--- src/rtl/tbre_scan_ctrl_if.sv ---
// Read-request bus between the scan controller (master) and a word memory (slave).
// One outstanding read: request/grant handshake, then a single valid response.
interface tbre_scan_ctrl_if;
  logic        mem_req_o;
  logic [31:0] mem_addr_o;
  logic        mem_gnt_i;
  logic        mem_rvalid_i;
  logic [31:0] mem_rdata_i;
  logic        mem_err_i;

  modport master (
    output mem_req_o, mem_addr_o,
    input  mem_gnt_i, mem_rvalid_i, mem_rdata_i, mem_err_i
  );

  modport slave (
    input  mem_req_o, mem_addr_o,
    output mem_gnt_i, mem_rvalid_i, mem_rdata_i, mem_err_i
  );
endinterface

--- src/rtl/tbre_scan_ctrl.sv ---
// Word-range scanner: reads every word from start to end, counts the non-zero
// words and reports busy/err/count/current address on a status register.
module tbre_scan_ctrl #(
  parameter int unsigned TIMEOUT_CYCLES = 255
) (
  input  logic             clk_i,
  input  logic             rstn_i,
  input  logic [127:0]     mmreg_corein_i,
  output logic [63:0]      mmreg_coreout_o,
  tbre_scan_ctrl_if.master mem
);
  localparam logic [15:0] TMO = 16'(TIMEOUT_CYCLES);

  typedef enum logic [1:0] {ST_IDLE, ST_REQ, ST_WAIT, ST_FIN} state_t;

  state_t      state, state_nxt;
  logic        go_p0;
  logic [29:0] start_p0, end_p0;
  logic [29:0] end_lat, cur_addr;
  logic        err, busy;
  logic [15:0] cnt, timer;
  logic        unused_cfg;

  assign unused_cfg = ^{mmreg_corein_i[127:65], mmreg_corein_i[33:32], mmreg_corein_i[1:0]};

  function automatic logic [15:0] sat_inc(input logic [15:0] v);
    return (v == 16'hFFFF) ? v : v + 16'd1;
  endfunction

  // Stage p0: configuration capture, only while idle so a go during a scan is dropped
  always_ff @(posedge clk_i or negedge rstn_i) begin
    if (!rstn_i) go_p0 <= 1'b0;
    else         go_p0 <= mmreg_corein_i[64] && (state == ST_IDLE);
  end

  always_ff @(posedge clk_i) begin
    if (state == ST_IDLE && mmreg_corein_i[64]) begin
      start_p0 <= mmreg_corein_i[31:2];
      end_p0   <= mmreg_corein_i[63:34];
    end
  end

  always_comb begin
    state_nxt = state;
    case (state)
      ST_IDLE: if (go_p0) state_nxt = (start_p0 > end_p0) ? ST_FIN : ST_REQ;
      ST_REQ:  if (mem.mem_gnt_i) state_nxt = ST_WAIT;
      ST_WAIT: begin
        if (mem.mem_rvalid_i) begin
          if (mem.mem_err_i || cur_addr == end_lat) state_nxt = ST_FIN;
          else                                       state_nxt = ST_REQ;
        end else if (timer == TMO) begin
          state_nxt = ST_FIN;
        end
      end
      ST_FIN:  state_nxt = ST_IDLE;
      default: state_nxt = ST_IDLE;
    endcase
  end

  // Stage p1: scan state and status registers
  always_ff @(posedge clk_i or negedge rstn_i) begin
    if (!rstn_i) begin
      state    <= ST_IDLE;
      busy     <= 1'b0;
      err      <= 1'b0;
      cnt      <= '0;
      cur_addr <= '0;
      end_lat  <= '0;
      timer    <= '0;
    end else begin
      state <= state_nxt;
      busy  <= (state_nxt != ST_IDLE);
      case (state)
        ST_IDLE: begin
          if (go_p0) begin
            end_lat  <= end_p0;
            cur_addr <= start_p0;
            err      <= (start_p0 > end_p0);
            cnt      <= '0;
          end
        end
        ST_REQ: begin
          if (mem.mem_gnt_i) timer <= '0;
        end
        ST_WAIT: begin
          if (mem.mem_rvalid_i) begin
            if (mem.mem_err_i) begin
              err <= 1'b1;
            end else begin
              if (mem.mem_rdata_i != 32'd0) cnt <= sat_inc(cnt);
              // Stopping at end before incrementing keeps 0xFFFF_FFFC from wrapping
              if (cur_addr != end_lat) cur_addr <= cur_addr + 30'd1;
            end
          end else if (timer == TMO) begin
            err <= 1'b1;
          end else begin
            timer <= timer + 16'd1;
          end
        end
        default: ;
      endcase
    end
  end

  assign mem.mem_req_o   = (state == ST_REQ);
  assign mem.mem_addr_o  = {cur_addr, 2'b00};
  assign mmreg_coreout_o = {cur_addr, 2'b00, cnt, 14'd0, err, busy};
endmodule

--- src/flat_wrapper.sv ---
// flat-port wrapper written by rule: the top's interface ports become plain ports
module tbre_scan_ctrl_flat 
#(
  parameter int unsigned TIMEOUT_CYCLES = 255
)
  (clk_i, rstn_i, mmreg_corein_i, mmreg_coreout_o, mem_mem_req_o, mem_mem_addr_o, mem_mem_gnt_i, mem_mem_rvalid_i, mem_mem_rdata_i, mem_mem_err_i);
  tbre_scan_ctrl_if mem_i ();
  input  logic clk_i;
  input  logic rstn_i;
  input  logic [127:0] mmreg_corein_i;
  output logic [63:0] mmreg_coreout_o;
  output wire logic [$bits(mem_i.mem_req_o)-1:0] mem_mem_req_o;
  output wire logic [$bits(mem_i.mem_addr_o)-1:0] mem_mem_addr_o;
  input wire logic [$bits(mem_i.mem_gnt_i)-1:0] mem_mem_gnt_i;
  input wire logic [$bits(mem_i.mem_rvalid_i)-1:0] mem_mem_rvalid_i;
  input wire logic [$bits(mem_i.mem_rdata_i)-1:0] mem_mem_rdata_i;
  input wire logic [$bits(mem_i.mem_err_i)-1:0] mem_mem_err_i;
  assign mem_mem_req_o = mem_i.mem_req_o;
  assign mem_mem_addr_o = mem_i.mem_addr_o;
  assign mem_i.mem_gnt_i = mem_mem_gnt_i;
  assign mem_i.mem_rvalid_i = mem_mem_rvalid_i;
  assign mem_i.mem_rdata_i = mem_mem_rdata_i;
  assign mem_i.mem_err_i = mem_mem_err_i;
  tbre_scan_ctrl #(.TIMEOUT_CYCLES(TIMEOUT_CYCLES)) u_core (.clk_i(clk_i), .rstn_i(rstn_i), .mmreg_corein_i(mmreg_corein_i), .mmreg_coreout_o(mmreg_coreout_o), .mem(mem_i));
endmodule
--- config.mk ---
export PLATFORM = ihp-sg13g2
export DESIGN_NAME = tbre_scan_ctrl_flat
export DESIGN_NICKNAME = d
export VERILOG_FILES = /design/src/rtl/tbre_scan_ctrl_if.sv /design/src/rtl/tbre_scan_ctrl.sv /design/src/flat_wrapper.sv
export SDC_FILE = /design/constraint.sdc
export NUM_CORES = 1
export LEC_CHECK = 0
export BUFFER_PORTS_ARGS = -buffer_cell sg13g2_buf_2
export CORE_ASPECT_RATIO = 0.5
export CORE_MARGIN = 25
export CORE_UTILIZATION = 53
export DETAILED_ROUTE_END_ITERATION = 8
export GPL_ROUTABILITY_DRIVEN = 0
export PLACE_DENSITY = 0.87
export SLEW_MARGIN = 0
export SYNTH_ARGS = -nofsm -noshare
export SYNTH_HDL_FRONTEND = slang
export SYNTH_SLANG_ARGS = --single-unit
--- constraint.sdc ---
create_clock -name clk_i -period 2.4 [get_ports clk_i]
set_input_delay 0.6 -clock clk_i [delete_from_list [all_inputs] [get_ports clk_i]]
set_output_delay 0.6 -clock clk_i [all_outputs]
set_load 0.02 [all_outputs]
==> results.md, run 1 <==
* Number of global-route vias before repair at 7521
* Sequential fraction of the synthesis area at about half
* Diode count at 0
* Tapcells at 0
* Wire length on Metal4 at 2.195 mm
* Max Clock Freq at 489.8 MHz
* Startpoint types: register
* Largest area contributor in the netlist: dfrbpq_1
* CP endpoint: u_core.cur_addr[12]$_DFFE_PN0P_
* Crit path required time at 2.64 ns
* All-Layer GR Usage at under 10%
* Pin count of the biggest net entering global routing at 17
* Initial antenna violation count at 0
* Synth top area share at 48.54%
* Final-report setup violation count at 0
* Ys Warns at 1
* Die ar. at 0.05074 sq mm
* CTS Hold Bufs at 0
* Clock Path Buffers at 3
* Final hold vios at 0
* Hpwl dp at 28.36 mm
* Nets@finish at 1359
* Critical path endpoint category: register
* Vias at 7770
* Starting Density at between 50% and 60%
* Peak VDD IR at 19.88 mV
* Flops & latches, synth at 157
* Global-route wire length before repair at around 55 mm
* TNS Setup at 0 ns
* Via density at approximately 6.5
* Worst-Margin Slew at 0.3944 ns
* R2R Setup Slk at about 0.36 ns
* Skew-Pair Late Insertion Delay at between 0.3 and 0.4 ns
* Syn Inst Count at 928
* Leak at roughly 750 nW
* Crit path from: u_core.cur_addr[24]$_DFFE_PN0P_
* Cells on worst reg2reg path at 9
* Metal3 WL at 13.47 mm
* CP max FO at 8
* Area grow syn2layout at 19.84%
* R2r startpoint: u_core.cur_addr[24]$_DFFE_PN0P_
* Post-synth design cell area at 0.01585 sq mm
* PD cells at 663.2 mW/mm^2
* First-pass detailed-route iteration total at 5
* Max-fanout violation count at 1
* Post_cts resized at 0
* Crit share post-route at 85.07%
* Status: finished, violations left
* Average cell area after synthesis at about 17 sq um
* Die Y at around 170 um
* Htree depth at 5
* Post-synth top cells: dfrbpq_1, o21ai_1, mux2_1, buf_1, nand2_1
* Post-CTS setup buffers at 0
* Total wire length at 36.57 mm
* Skew final at 0.007276 ns
* Clock Pin Slew Worst Setup and Hold Paths at 0.03 ns
* Post-detailed-route wirelength per cell at between 30 and 40 um
* Worst hold path class: reg2reg
* Core area at between 0.02 and 0.03 sq mm
* Final routed DRC violation total at 0
* Pwr Total at ~13 mW
* Clk sinks at ~160
* Count leader, synth: dfrbpq_1
* Slew Viols, Final at 0
* RSZ-0062 raised after global routing: false
* Ports at 262
* Final min period at 2.042 ns
* Synth Flop Type: dfrbpq_1
* DRT antenna net count at 0
* Die X at between 200 and 300 um
* Max_slew headroom at 84.27%
* Largest cells by area after synthesis: dfrbpq_1, mux2_1, o21ai_1
* Number of cell rows at 31
* Share of layout cells above drive strength 1 at 20.00%
* Initial drt markers at 574
* Crit path arrival time at ~2.3 ns
* Reg-to-reg endpoint: u_core.cur_addr[12]$_DFFE_PN0P_
* Unique masters post-synth at 38
* TritonCTS buffer count at 49
* Wire length on Metal2 at 20.89 mm
* Root buf cell: buf_8
* Failing checks: max-fanout violations
* # port buffers at 176
* CTS tree: built
* Overflow after GRT at 0
* Max cap viols at 0
* Critical path type: reg2reg
==> where the power goes <==
group          internal (mW)  switching, mW
Clock                   1.98          0.893
Combinational           1.74           2.05
Sequential              5.05          0.883
==> worst max-delay path, cell delays in order (launching register included) <==
cell	delay, ns
dfrbpq_1	0.26
xnor2_1	0.20
nand4_1	0.22
nor4_1	0.30
a21oi_1	0.25
and3_1	0.17
buf_1	0.17
buf_1	0.18
o21ai_1	0.08
a22oi_1	0.08
==> metal layers <==
layer / GRT usage [%] / share of wire [%] / up-vias
Metal1: - / - / 3768
Metal2: 26.47 / 57 / 3563
Metal3: 12.41 / 37 / 435
Metal4: 0.2352 / 6.0 / 4
Metal5: 0 / 0.036 / -
==> through the flow <==
| stage | instance area, sq um | hold slack (ns) | worst slack (ns) | cells | utilization (%) |
|---|---|---|---|---|---|
| 6_report | 18990 | 0.2927 | 0.3584 | 1195 | 66.46 |
| 5_1_grt | 18990 | 0.3096 | 0.2629 | 1195 | 66.46 |
| 4_1_cts | 18990 | 0.2973 | 0.4680 | 1195 | 66.46 |
| 3_5_place_dp | 17470 | 0.2899 | 0.3815 | 1143 | 61.14 |
| 3_3_place_gp | 17470 | 0.2793 | 0.4097 | 1143 | 61.14 |
| 2_1_floorplan | 16400 | 0.2696 | 0.7569 | 1004 | - |
==> worst min path at each step <==
stage	slack, ns	depth (start not counted)	end	start
3_3_place_gp	0.28	2	u_core.end_lat[6]$_DFFE_PN0P_	u_core.end_lat[6]$_DFFE_PN0P_
4_1_cts	0.30	2	u_core.end_lat[18]$_DFFE_PN0P_	u_core.end_lat[18]$_DFFE_PN0P_
5_1_grt	0.31	2	u_core.end_lat[17]$_DFFE_PN0P_	u_core.end_lat[17]$_DFFE_PN0P_
6_report	0.29	2	u_core.end_lat[18]$_DFFE_PN0P_	u_core.end_lat[18]$_DFFE_PN0P_
2_1_floorplan	0.27	2	u_core.timer[15]$_DFFE_PN0P_	u_core.timer[15]$_DFFE_PN0P_
3_5_place_dp	0.29	2	u_core.end_lat[18]$_DFFE_PN0P_	u_core.end_lat[18]$_DFFE_PN0P_
==> cell type report <==
class / count / area, sq um
inverter: 39 / 212.3
fill: 1265 / 9584
tie: 78 / 566.1
clock buffer: 49 / 1504
sequential: 157 / 7691
timing repair buffer: 249 / 2134
multi-input combinational: 620 / 6866
clock inverter: 3 / 16.33
==> cells by family (layout without fill, tap and decap cells) <==
kind of cell | count (synthesis) | count (layout) | synth area share, %
buffers and inverters | 149 | 340 | 8.039
XOR/XNOR | 50 | 50 | 4.581
AO/OA/AOI/OAI | 191 | 191 | 11.82
multiplexers | 83 | 83 | 9.505
flip-flops | 157 | 157 | 48.54
other | 2 | 78 | 0.09161
AND/OR/NAND/NOR | 296 | 296 | 17.42
==> state kept, by name, indices dropped and copies added, names as in the netlist <==
register and cells:
u_core.err 1, u_core.go_p0 1, u_core.end_p0 30, u_core.state 2, u_core.start_p0 30, u_core.end_lat 30, u_core.busy 1, u_core.cur_addr 30
u_core.cnt 16, u_core.timer 16
==> layout by cell type, fill, tap and decap left out, types with 2 or more instances in the layout <==
master,count
buf_2,180
a22oi_1,23
nor2_1,32
o21ai_1,100
and3_1,12
a21o_1,20
or2_1,6
buf_16,16
nand4_1,30
buf_1,69
tielo,18
nor4_2,2
xor2_1,7
nand2b_1,26
nand3_1,35
buf_8,33
and2_1,15
or4_1,4
xnor2_1,43
inv_1,42
nor3_1,14
or3_1,3
nand3b_1,5
a221oi_1,3
nor2b_1,16
dfrbpq_1,157
a21oi_1,43
tiehi,60
nand2_1,68
nor4_1,19
and4_1,3
mux2_1,83
a21oi_2,2
nor3_2,3
Note: power is estimated with default switching activity, not from simulation.
==> inputs of run 2 (changes only) <==
CORE_UTILIZATION = 50   (was 53)
PLACE_DENSITY = 0.83   (was 0.87)
==> run 2 against run 1 <==
Against the previous run:
- the run still ends with max-fanout violations unresolved
- non-clock buffer count down 5
- core utilization decreased by 3.9 points
- sequential cell count unchanged
- worst setup slack worse by 0.066 ns
- critical path depth is the same
- worst hold slack better by 0.0068 ns
- global-route usage decreased by 0.47 points
- combinational power hardly changed
- routed wire length rose by 0.54%
- die area is 4.6% higher
- clock skew hardly changed
- total power decreased by 0.12%
- highest routed layer unchanged
==> results.md, run 2 (same netlist as run 1, synthesis figures left out) <==
* Worst hold path class: reg2reg
* Post-CTS setup buffers at 0 (unchanged)
* CP max FO at 8 (unchanged)
* All-Layer GR Usage at 8.876% (-0.47 points)
* Failing checks: max-fanout violations
* Final-report setup violation count at 0 (unchanged)
* TritonCTS buffer count at 49 (unchanged)
* Crit path from: u_core.state[1]$_DFF_PN0_
* Cells on worst reg2reg path at 9 (unchanged)
* Sequential Power Share at 47.0% (about the same)
* Share of layout cells above drive strength 1 at 20.50% (+0.50 points)
* Starting Density at 52.18% (-3.3 points)
* Die Y at 175.9 um (+2.1%)
* Clk pwr share at 22.8% (about the same)
* Status: finished, violations left
* Leak at 853.2 nW (+13%)
* Most frequent cells in the layout: buf_2, dfrbpq_1, o21ai_1
* Peak VDD IR at 10.01 mV (-50%)
* PD cells at 662.6 mW/mm^2 (about the same)
* Clock Pin Slew Worst Setup and Hold Paths at 0.03 ns (about the same)
* Final routed DRC violation total at 0 (unchanged)
* Worst-Margin Slew at 0.3593 ns (-0.03510 ns)
* Pwr Total at 12.58 mW (-0.12%)
* NetSw at 3.803 mW (-0.50%)
* Diode count at 0 (unchanged)
* Skew final at 0.006864 ns (-0.0004121 ns)
* Reg-to-reg endpoint: u_core.cur_addr[20]$_DFFE_PN0P_
* Clock Path Buffers at 3 (unchanged)
* TNS Setup at 0 ns (unchanged)
* RSZ-0062 raised after global routing: false
* Startpoint types: register
* Critical path type: reg2reg
* Root buf cell: buf_8
* Fill count at 1452 (+15%)
* Tapcells at 0 (unchanged)
* P_int at 8.775 mW (about the same)
* CP endpoint: u_core.cur_addr[20]$_DFFE_PN0P_
* Max cap viols at 0 (unchanged)
* Max_slew headroom at 85.67% (+1.4 points)
* Hpwl dp at 28.45 mm (+0.29%)
* R2R Setup Slk at 0.29 ns (-0.07 ns)
* Core area at 0.03037 sq mm (+6.3%)
* Crit share post-route at 87.82% (+2.8 points)
* Crit path largest cell delay at 0.31 ns (about the same)
* Wire length on Metal2 at 21.51 mm (+3.0%)
* Final hold vios at 0 (unchanged)
* Placed Instance Area at 0.01746 sq mm (about the same)
* Total wire length at 36.77 mm (+0.54%)
* Final Util at 62.51% (-3.9 points)
* Htree depth at 5 (unchanged)
* Clk sinks at 157 (unchanged)
* Crit path required time at 2.63 ns (about the same)
* Die X at 301.8 um (+2.5%)
* CP Depth at 9 (unchanged)
* Post_cts resized at 0 (unchanged)
* Die ar. at 0.05307 sq mm (+4.6%)
* Overflow after GRT at 0 (unchanged)
* Skew-Pair Late Insertion Delay at 0.37 ns (about the same)
* Slew Viols, Final at 0 (unchanged)
* Pin count of the biggest net entering global routing at 17 (unchanged)
* Commonest non-fill, non-tap cell in the layout: buf_2
* Vias at 7741 (-0.37%)
* Via density at 6.505 (about the same)
* First-pass detailed-route iteration total at 5 (unchanged)
* Comb pwr share at 30.1% (about the same)
* R2r startpoint: u_core.state[1]$_DFF_PN0_
* Critical-path cell list: nor2b_1 -> nand4_1 -> nor4_1 -> a21oi_1 -> and3_1 -> buf_4 -> buf_1 -> a21oi_1 -> a21oi_1
* CTS Hold Bufs at 0 (unchanged)
* CP top delay family: simple AND/OR/NAND/NOR gates
* Nets@finish at 1354 (-0.37%)
* Post-detailed-route wirelength per cell at 30.90 um (+0.96%)
* # port buffers at 176 (unchanged)
* CTS tree: built
* Cell mode on critical path: a21oi_1
* DRT antenna net count at 0 (unchanged)
* Max Clock Freq at 474.5 MHz (-3.1%)
* Number of cell rows at 32 (+3.2%)
* Switching Fraction at 30.23% (-0.12 points)
* Crit path arrival time at 2.34 ns (+0.06 ns)
* Max-fanout violation count at 1 (unchanged)
* Buffers plus inverters on the worst setup path at 2 (unchanged)
* Metal3 WL at 13.15 mm (-2.4%)
* Ports at 262 (unchanged)
* Final min period at 2.108 ns (+0.06610 ns)
* Wire length on Metal4 at 2.021 mm (-7.9%)
* Global-route wire length before repair at 54.78 mm (+0.24%)
* Final instance area at 0.01898 sq mm (about the same)
* Area grow syn2layout at 19.80% (about the same)
* Initial antenna violation count at 0 (unchanged)
* Slowest CP cell: nor2b_1
* Initial drt markers at 604 (+5.2%)
* Critical path endpoint category: register
* Number of global-route vias before repair at 7466 (-0.73%)
-- run 2: cell count changes in the layout (fill, tap and decap cells not counted) --
cell	change
buf_8	+1
buf_1	-10
buf_2	+3
buf_4	+1
-- run 2: worst min-delay path by stage --
stage | from | to | slack, ns | cells after the start
6_report | u_core.timer[5]$_DFFE_PN0P_ | u_core.timer[5]$_DFFE_PN0P_ | 0.30 | 1
5_1_grt | u_core.end_lat[6]$_DFFE_PN0P_ | u_core.end_lat[6]$_DFFE_PN0P_ | 0.32 | 2
4_1_cts | u_core.end_lat[18]$_DFFE_PN0P_ | u_core.end_lat[18]$_DFFE_PN0P_ | 0.30 | 2
3_5_place_dp | u_core.end_lat[11]$_DFFE_PN0P_ | u_core.end_lat[11]$_DFFE_PN0P_ | 0.29 | 2
3_3_place_gp | u_core.end_lat[6]$_DFFE_PN0P_ | u_core.end_lat[6]$_DFFE_PN0P_ | 0.28 | 2
2_1_floorplan | u_core.timer[15]$_DFFE_PN0P_ | u_core.timer[15]$_DFFE_PN0P_ | 0.27 | 2
-- run 2: layout make-up --
cell class | instances | area (sq um) | area share (%)
Sequential cell | 157 | 7691 | 40.52
Multi-Input combinational cell | 620 | 6866 | 36.17
Timing Repair Buffer | 244 | 2126 | 11.20
Clock buffer | 49 | 1504 | 7.924
Tie cell | 78 | 566.1 | 2.982
Inverter | 39 | 212.3 | 1.118
Clock inverter | 3 | 16.33 | 0.08603
-- run 2: power groups by stage --
stage / Clock [mW] / Sequential [mW] / Combinational [mW]
3_5_place_dp: 0 / 5.93 / 3.69
3_3_place_gp: 0 / 5.90 / 3.56
6_report: 2.87 / 5.92 / 3.79
4_1_cts: 2.88 / 5.92 / 3.76
2_1_floorplan: 0 / 5.72 / 2.80
5_1_grt: 2.99 / 6.05 / 4.11
-- run 2: stage by stage --
| step | setup slack [ns] | hold WS (ns) | cells |
|---|---|---|---|
| after floorplan | 0.7569 | 0.2696 | 1004 |
| after global placement | 0.4049 | 0.2810 | 1138 |
| after detailed placement | 0.3766 | 0.2905 | 1138 |
| after CTS | 0.3284 | 0.3015 | 1190 |
| after global routing | 0.1758 | 0.3204 | 1190 |
| final | 0.2923 | 0.2995 | 1190 |
-- run 2: worst register-to-register path: cells and delay by family (launching register included) --
kind,cells,stage delay [ns]
AOI/OAI and AO/OA,3,0.44
buffers and inverters,2,0.29
DFF,1,0.25
and+or+nand+nor,4,0.99
-- run 2: layer usage --
| metal | global-route usage [%] | up-vias | part of all wire (%) |
|---|---|---|---|
| Metal1 | - | 3769 | - |
| Metal2 | 25.28 | 3564 | 59 |
| Metal3 | 11.57 | 394 | 36 |
| Metal4 | 0.1459 | 14 | 5.5 |
| Metal5 | 0 | - | 0.23 |
==> inputs of run 3 (changes only) <==
CORE_UTILIZATION = 27   (was 50)
PLACE_DENSITY = 0.52   (was 0.83)
==> run 3 against run 2 <==
Against the previous run:
- the run still ends with max-fanout violations unresolved
- sequential power barely moved
- register-to-register slack gained 0.09 ns
- final cell count rose by 0.34%
- core utilization fell by 28 points
- critical endpoint is now u_core.cur_addr[13]$_DFFE_PN0P_
- sequential share of layout area is 1.5 points lower
- maximum frequency increased by 4.3%
- total power rose by 8.7%
==> results.md, run 3 (same netlist as run 1, synthesis figures left out) <==
* Status: finished, violations left
* Failing checks: max-fanout violations
* Crit path arrival time at 2.17 ns (-0.17 ns)
* Final min period at 2.021 ns (-0.08644 ns)
* Skew final at 0.003527 ns (-0.003337 ns)
* Final-report setup violation count at 0 (unchanged)
* Crit share post-route at 84.22% (-3.6 points)
* Skew-Pair Late Insertion Delay at 0.29 ns (-0.08 ns)
* Total wire length at 38.01 mm (+3.4%)
* CTS Hold Bufs at 0 (unchanged)
* Number of cell rows at 44 (+38%)
* Die X at 392.6 um (+30%)
* Startpoint types: register
* Die ar. at 0.08688 sq mm (+64%)
* Buffers plus inverters on the worst setup path at 6 (+4)
* CP top delay family: buffers and inverters
* Hold slack at 0.2962 ns (-0.003276 ns)
* First-pass detailed-route iteration total at 4 (-1)
* Post-place setup slack at 0.2748 ns (-0.1018 ns)
* DP Cell Count at 1142 (+0.35%)
* Slowest CP cell: dfrbpq_1
* Final Util at 34.70% (-28 points)
* Critical-path cell list: nor2b_1 -> buf_1 -> buf_2 -> buf_1 -> buf_1 -> buf_1 -> buf_1 -> nand4_1 -> o21ai_1 -> a21oi_1
* Post-detailed-route wirelength per cell at 31.84 um (+3.0%)
* Post-CTS setup buffers at 0 (unchanged)
* CP max FO at 8 (unchanged)
* Wire length on Metal2 at 23.78 mm (+11%)
* Clock Path Buffers at 3 (unchanged)
* Root buf cell: buf_16
* Most frequent cells in the layout: buf_2, dfrbpq_1, o21ai_1
* Ports at 262 (unchanged)
* Number of global-route vias before repair at 7499 (+0.44%)
* Final routed DRC violation total at 0 (unchanged)
* Clock Pin Slew Worst Setup and Hold Paths at 0.02 ns (about the same)
* Nets@finish at 1358 (+0.30%)
* Critical path endpoint category: register
* Max_slew headroom at 79.55% (-6.1 points)
* Tapcells at 0 (unchanged)
* Max cap viols at 0 (unchanged)
* PD cells at 693.5 mW/mm^2 (+4.7%)
* Pin count of the biggest net entering global routing at 17 (unchanged)
* Max-fanout violation count at 1 (unchanged)
* Crit path required time at 2.55 ns (-0.08 ns)
* All-Layer GR Usage at 5.624% (-3.3 points)
* TNS Setup at 0 ns (unchanged)
* Via density at 5.978 (-8.1%)
* Worst Slack Setup Final at 0.3788 ns (+0.08644 ns)
* Cell mode on critical path: buf_1
* DRT antenna net count at 0 (unchanged)
* Overflow after GRT at 0 (unchanged)
* Area grow syn2layout at 24.47%
* TritonCTS buffer count at 49 (unchanged)
* Starting Density at 27.88% (-24 points)
* Fill count at 3654 (+150%)
* Htree depth at 5 (unchanged)
* Worst hold path class: reg2reg
* Diode count at 0 (unchanged)
* Crit path largest cell delay at 0.24 ns (-0.07 ns)
* Post_cts resized at 0 (unchanged)
* Final instance area at 0.01972 sq mm (+3.9%)
* Peak VDD IR at 9.150 mV (-8.6%)
* Final hold vios at 0 (unchanged)
* Die Y at 221.3 um (+26%)
* Core area at 0.05684 sq mm (+87%)
* CTS tree: built
* Commonest non-fill, non-tap cell in the layout: buf_2
* Final non-filler cell total at 1194 (+0.34%)
* Vias at 7138 (-7.8%)
* Clk sinks at 157 (unchanged)
* Placed Instance Area at 0.01748 sq mm (+0.12%)
* Initial antenna violation count at 0 (unchanged)
* Critical path type: reg2reg
* Metal3 WL at 13.86 mm (+5.4%)
* Share of layout cells above drive strength 1 at 20.10% (-0.40 points)
* Slew Viols, Final at 0 (unchanged)
* RSZ-0062 raised after global routing: false
* Wire length on Metal4 at 378 um (-81%)
* Pwr Total at 13.68 mW (+8.7%)
* Hpwl dp at 30.40 mm (+6.9%)
* # port buffers at 176 (unchanged)
* Max Clock Freq at 494.7 MHz (+4.3%)
* Global-route wire length before repair at 55.98 mm (+2.2%)
* Leak at 2451 nW (+190%)
* Worst-Margin Slew at 0.5126 ns (+0.1533 ns)
* Initial drt markers at 257 (-57%)
[run 3: cell count changes in the layout (fill, tap and decap cells not counted), sizes merged]
| cell | delta |
|---|---|
| buf | +4 |
[run 3: path summary, 6_finish.rpt]
path | slack, ns | depth (start not counted) | start | end
worst min-delay path | 0.30 | 2 | u_core.end_lat[16]$_DFFE_PN0P_ | u_core.end_lat[16]$_DFFE_PN0P_
worst max register to register | 0.38 | 10 | u_core.state[1]$_DFF_PN0_ | u_core.cur_addr[13]$_DFFE_PN0P_
max in group asynchronous | 1.19 | 4 | rstn_i | u_core.end_lat[9]$_DFFE_PN0P_
min in group asynchronous | 0.51 | 1 | rstn_i | u_core.end_lat[29]$_DFFE_PN0P_
worst max-delay path | 0.38 | 10 | u_core.state[1]$_DFF_PN0_ | u_core.cur_addr[13]$_DFFE_PN0P_
worst min register to register | 0.30 | 2 | u_core.end_lat[16]$_DFFE_PN0P_ | u_core.end_lat[16]$_DFFE_PN0P_
[run 3: layout make-up]
type	instances	area, sq um	share of cell area (%)
Clock buffer	49	2223	11.27
Clock inverter	3	16.33	0.08280
Inverter	39	212.3	1.076
Multi-Input combinational cell	620	6866	34.81
Sequential cell	157	7691	39.00
Tie cell	78	566.1	2.870
Timing Repair Buffer	248	2148	10.89
[run 3: report_power, final]
part           internal [mW]  total [mW]  switching [mW]
clock network           2.96        4.03            1.07
registers               5.05        5.93           0.878
logic                   1.75        3.72            1.96
[run 3: per-layer routing]
layer / GRT usage, % / vias to the layer above / part of all wire, %
Metal5: 0 / - / 0
Metal4: 0.04922 / 0 / 0.99
Metal3: 7.700 / 79 / 36
Metal2: 15.65 / 3281 / 63
Metal1: - / 3778 / -
[run 3: worst register-to-register path, stage by stage (launching register included)]
cell	delay, ns
dfrbpq_1	0.24
nor2b_1	0.21
buf_1	0.19
buf_2	0.16
buf_1	0.15
buf_1	0.19
buf_1	0.20
buf_1	0.21
nand4_1	0.15
o21ai_1	0.07
a21oi_1	0.10
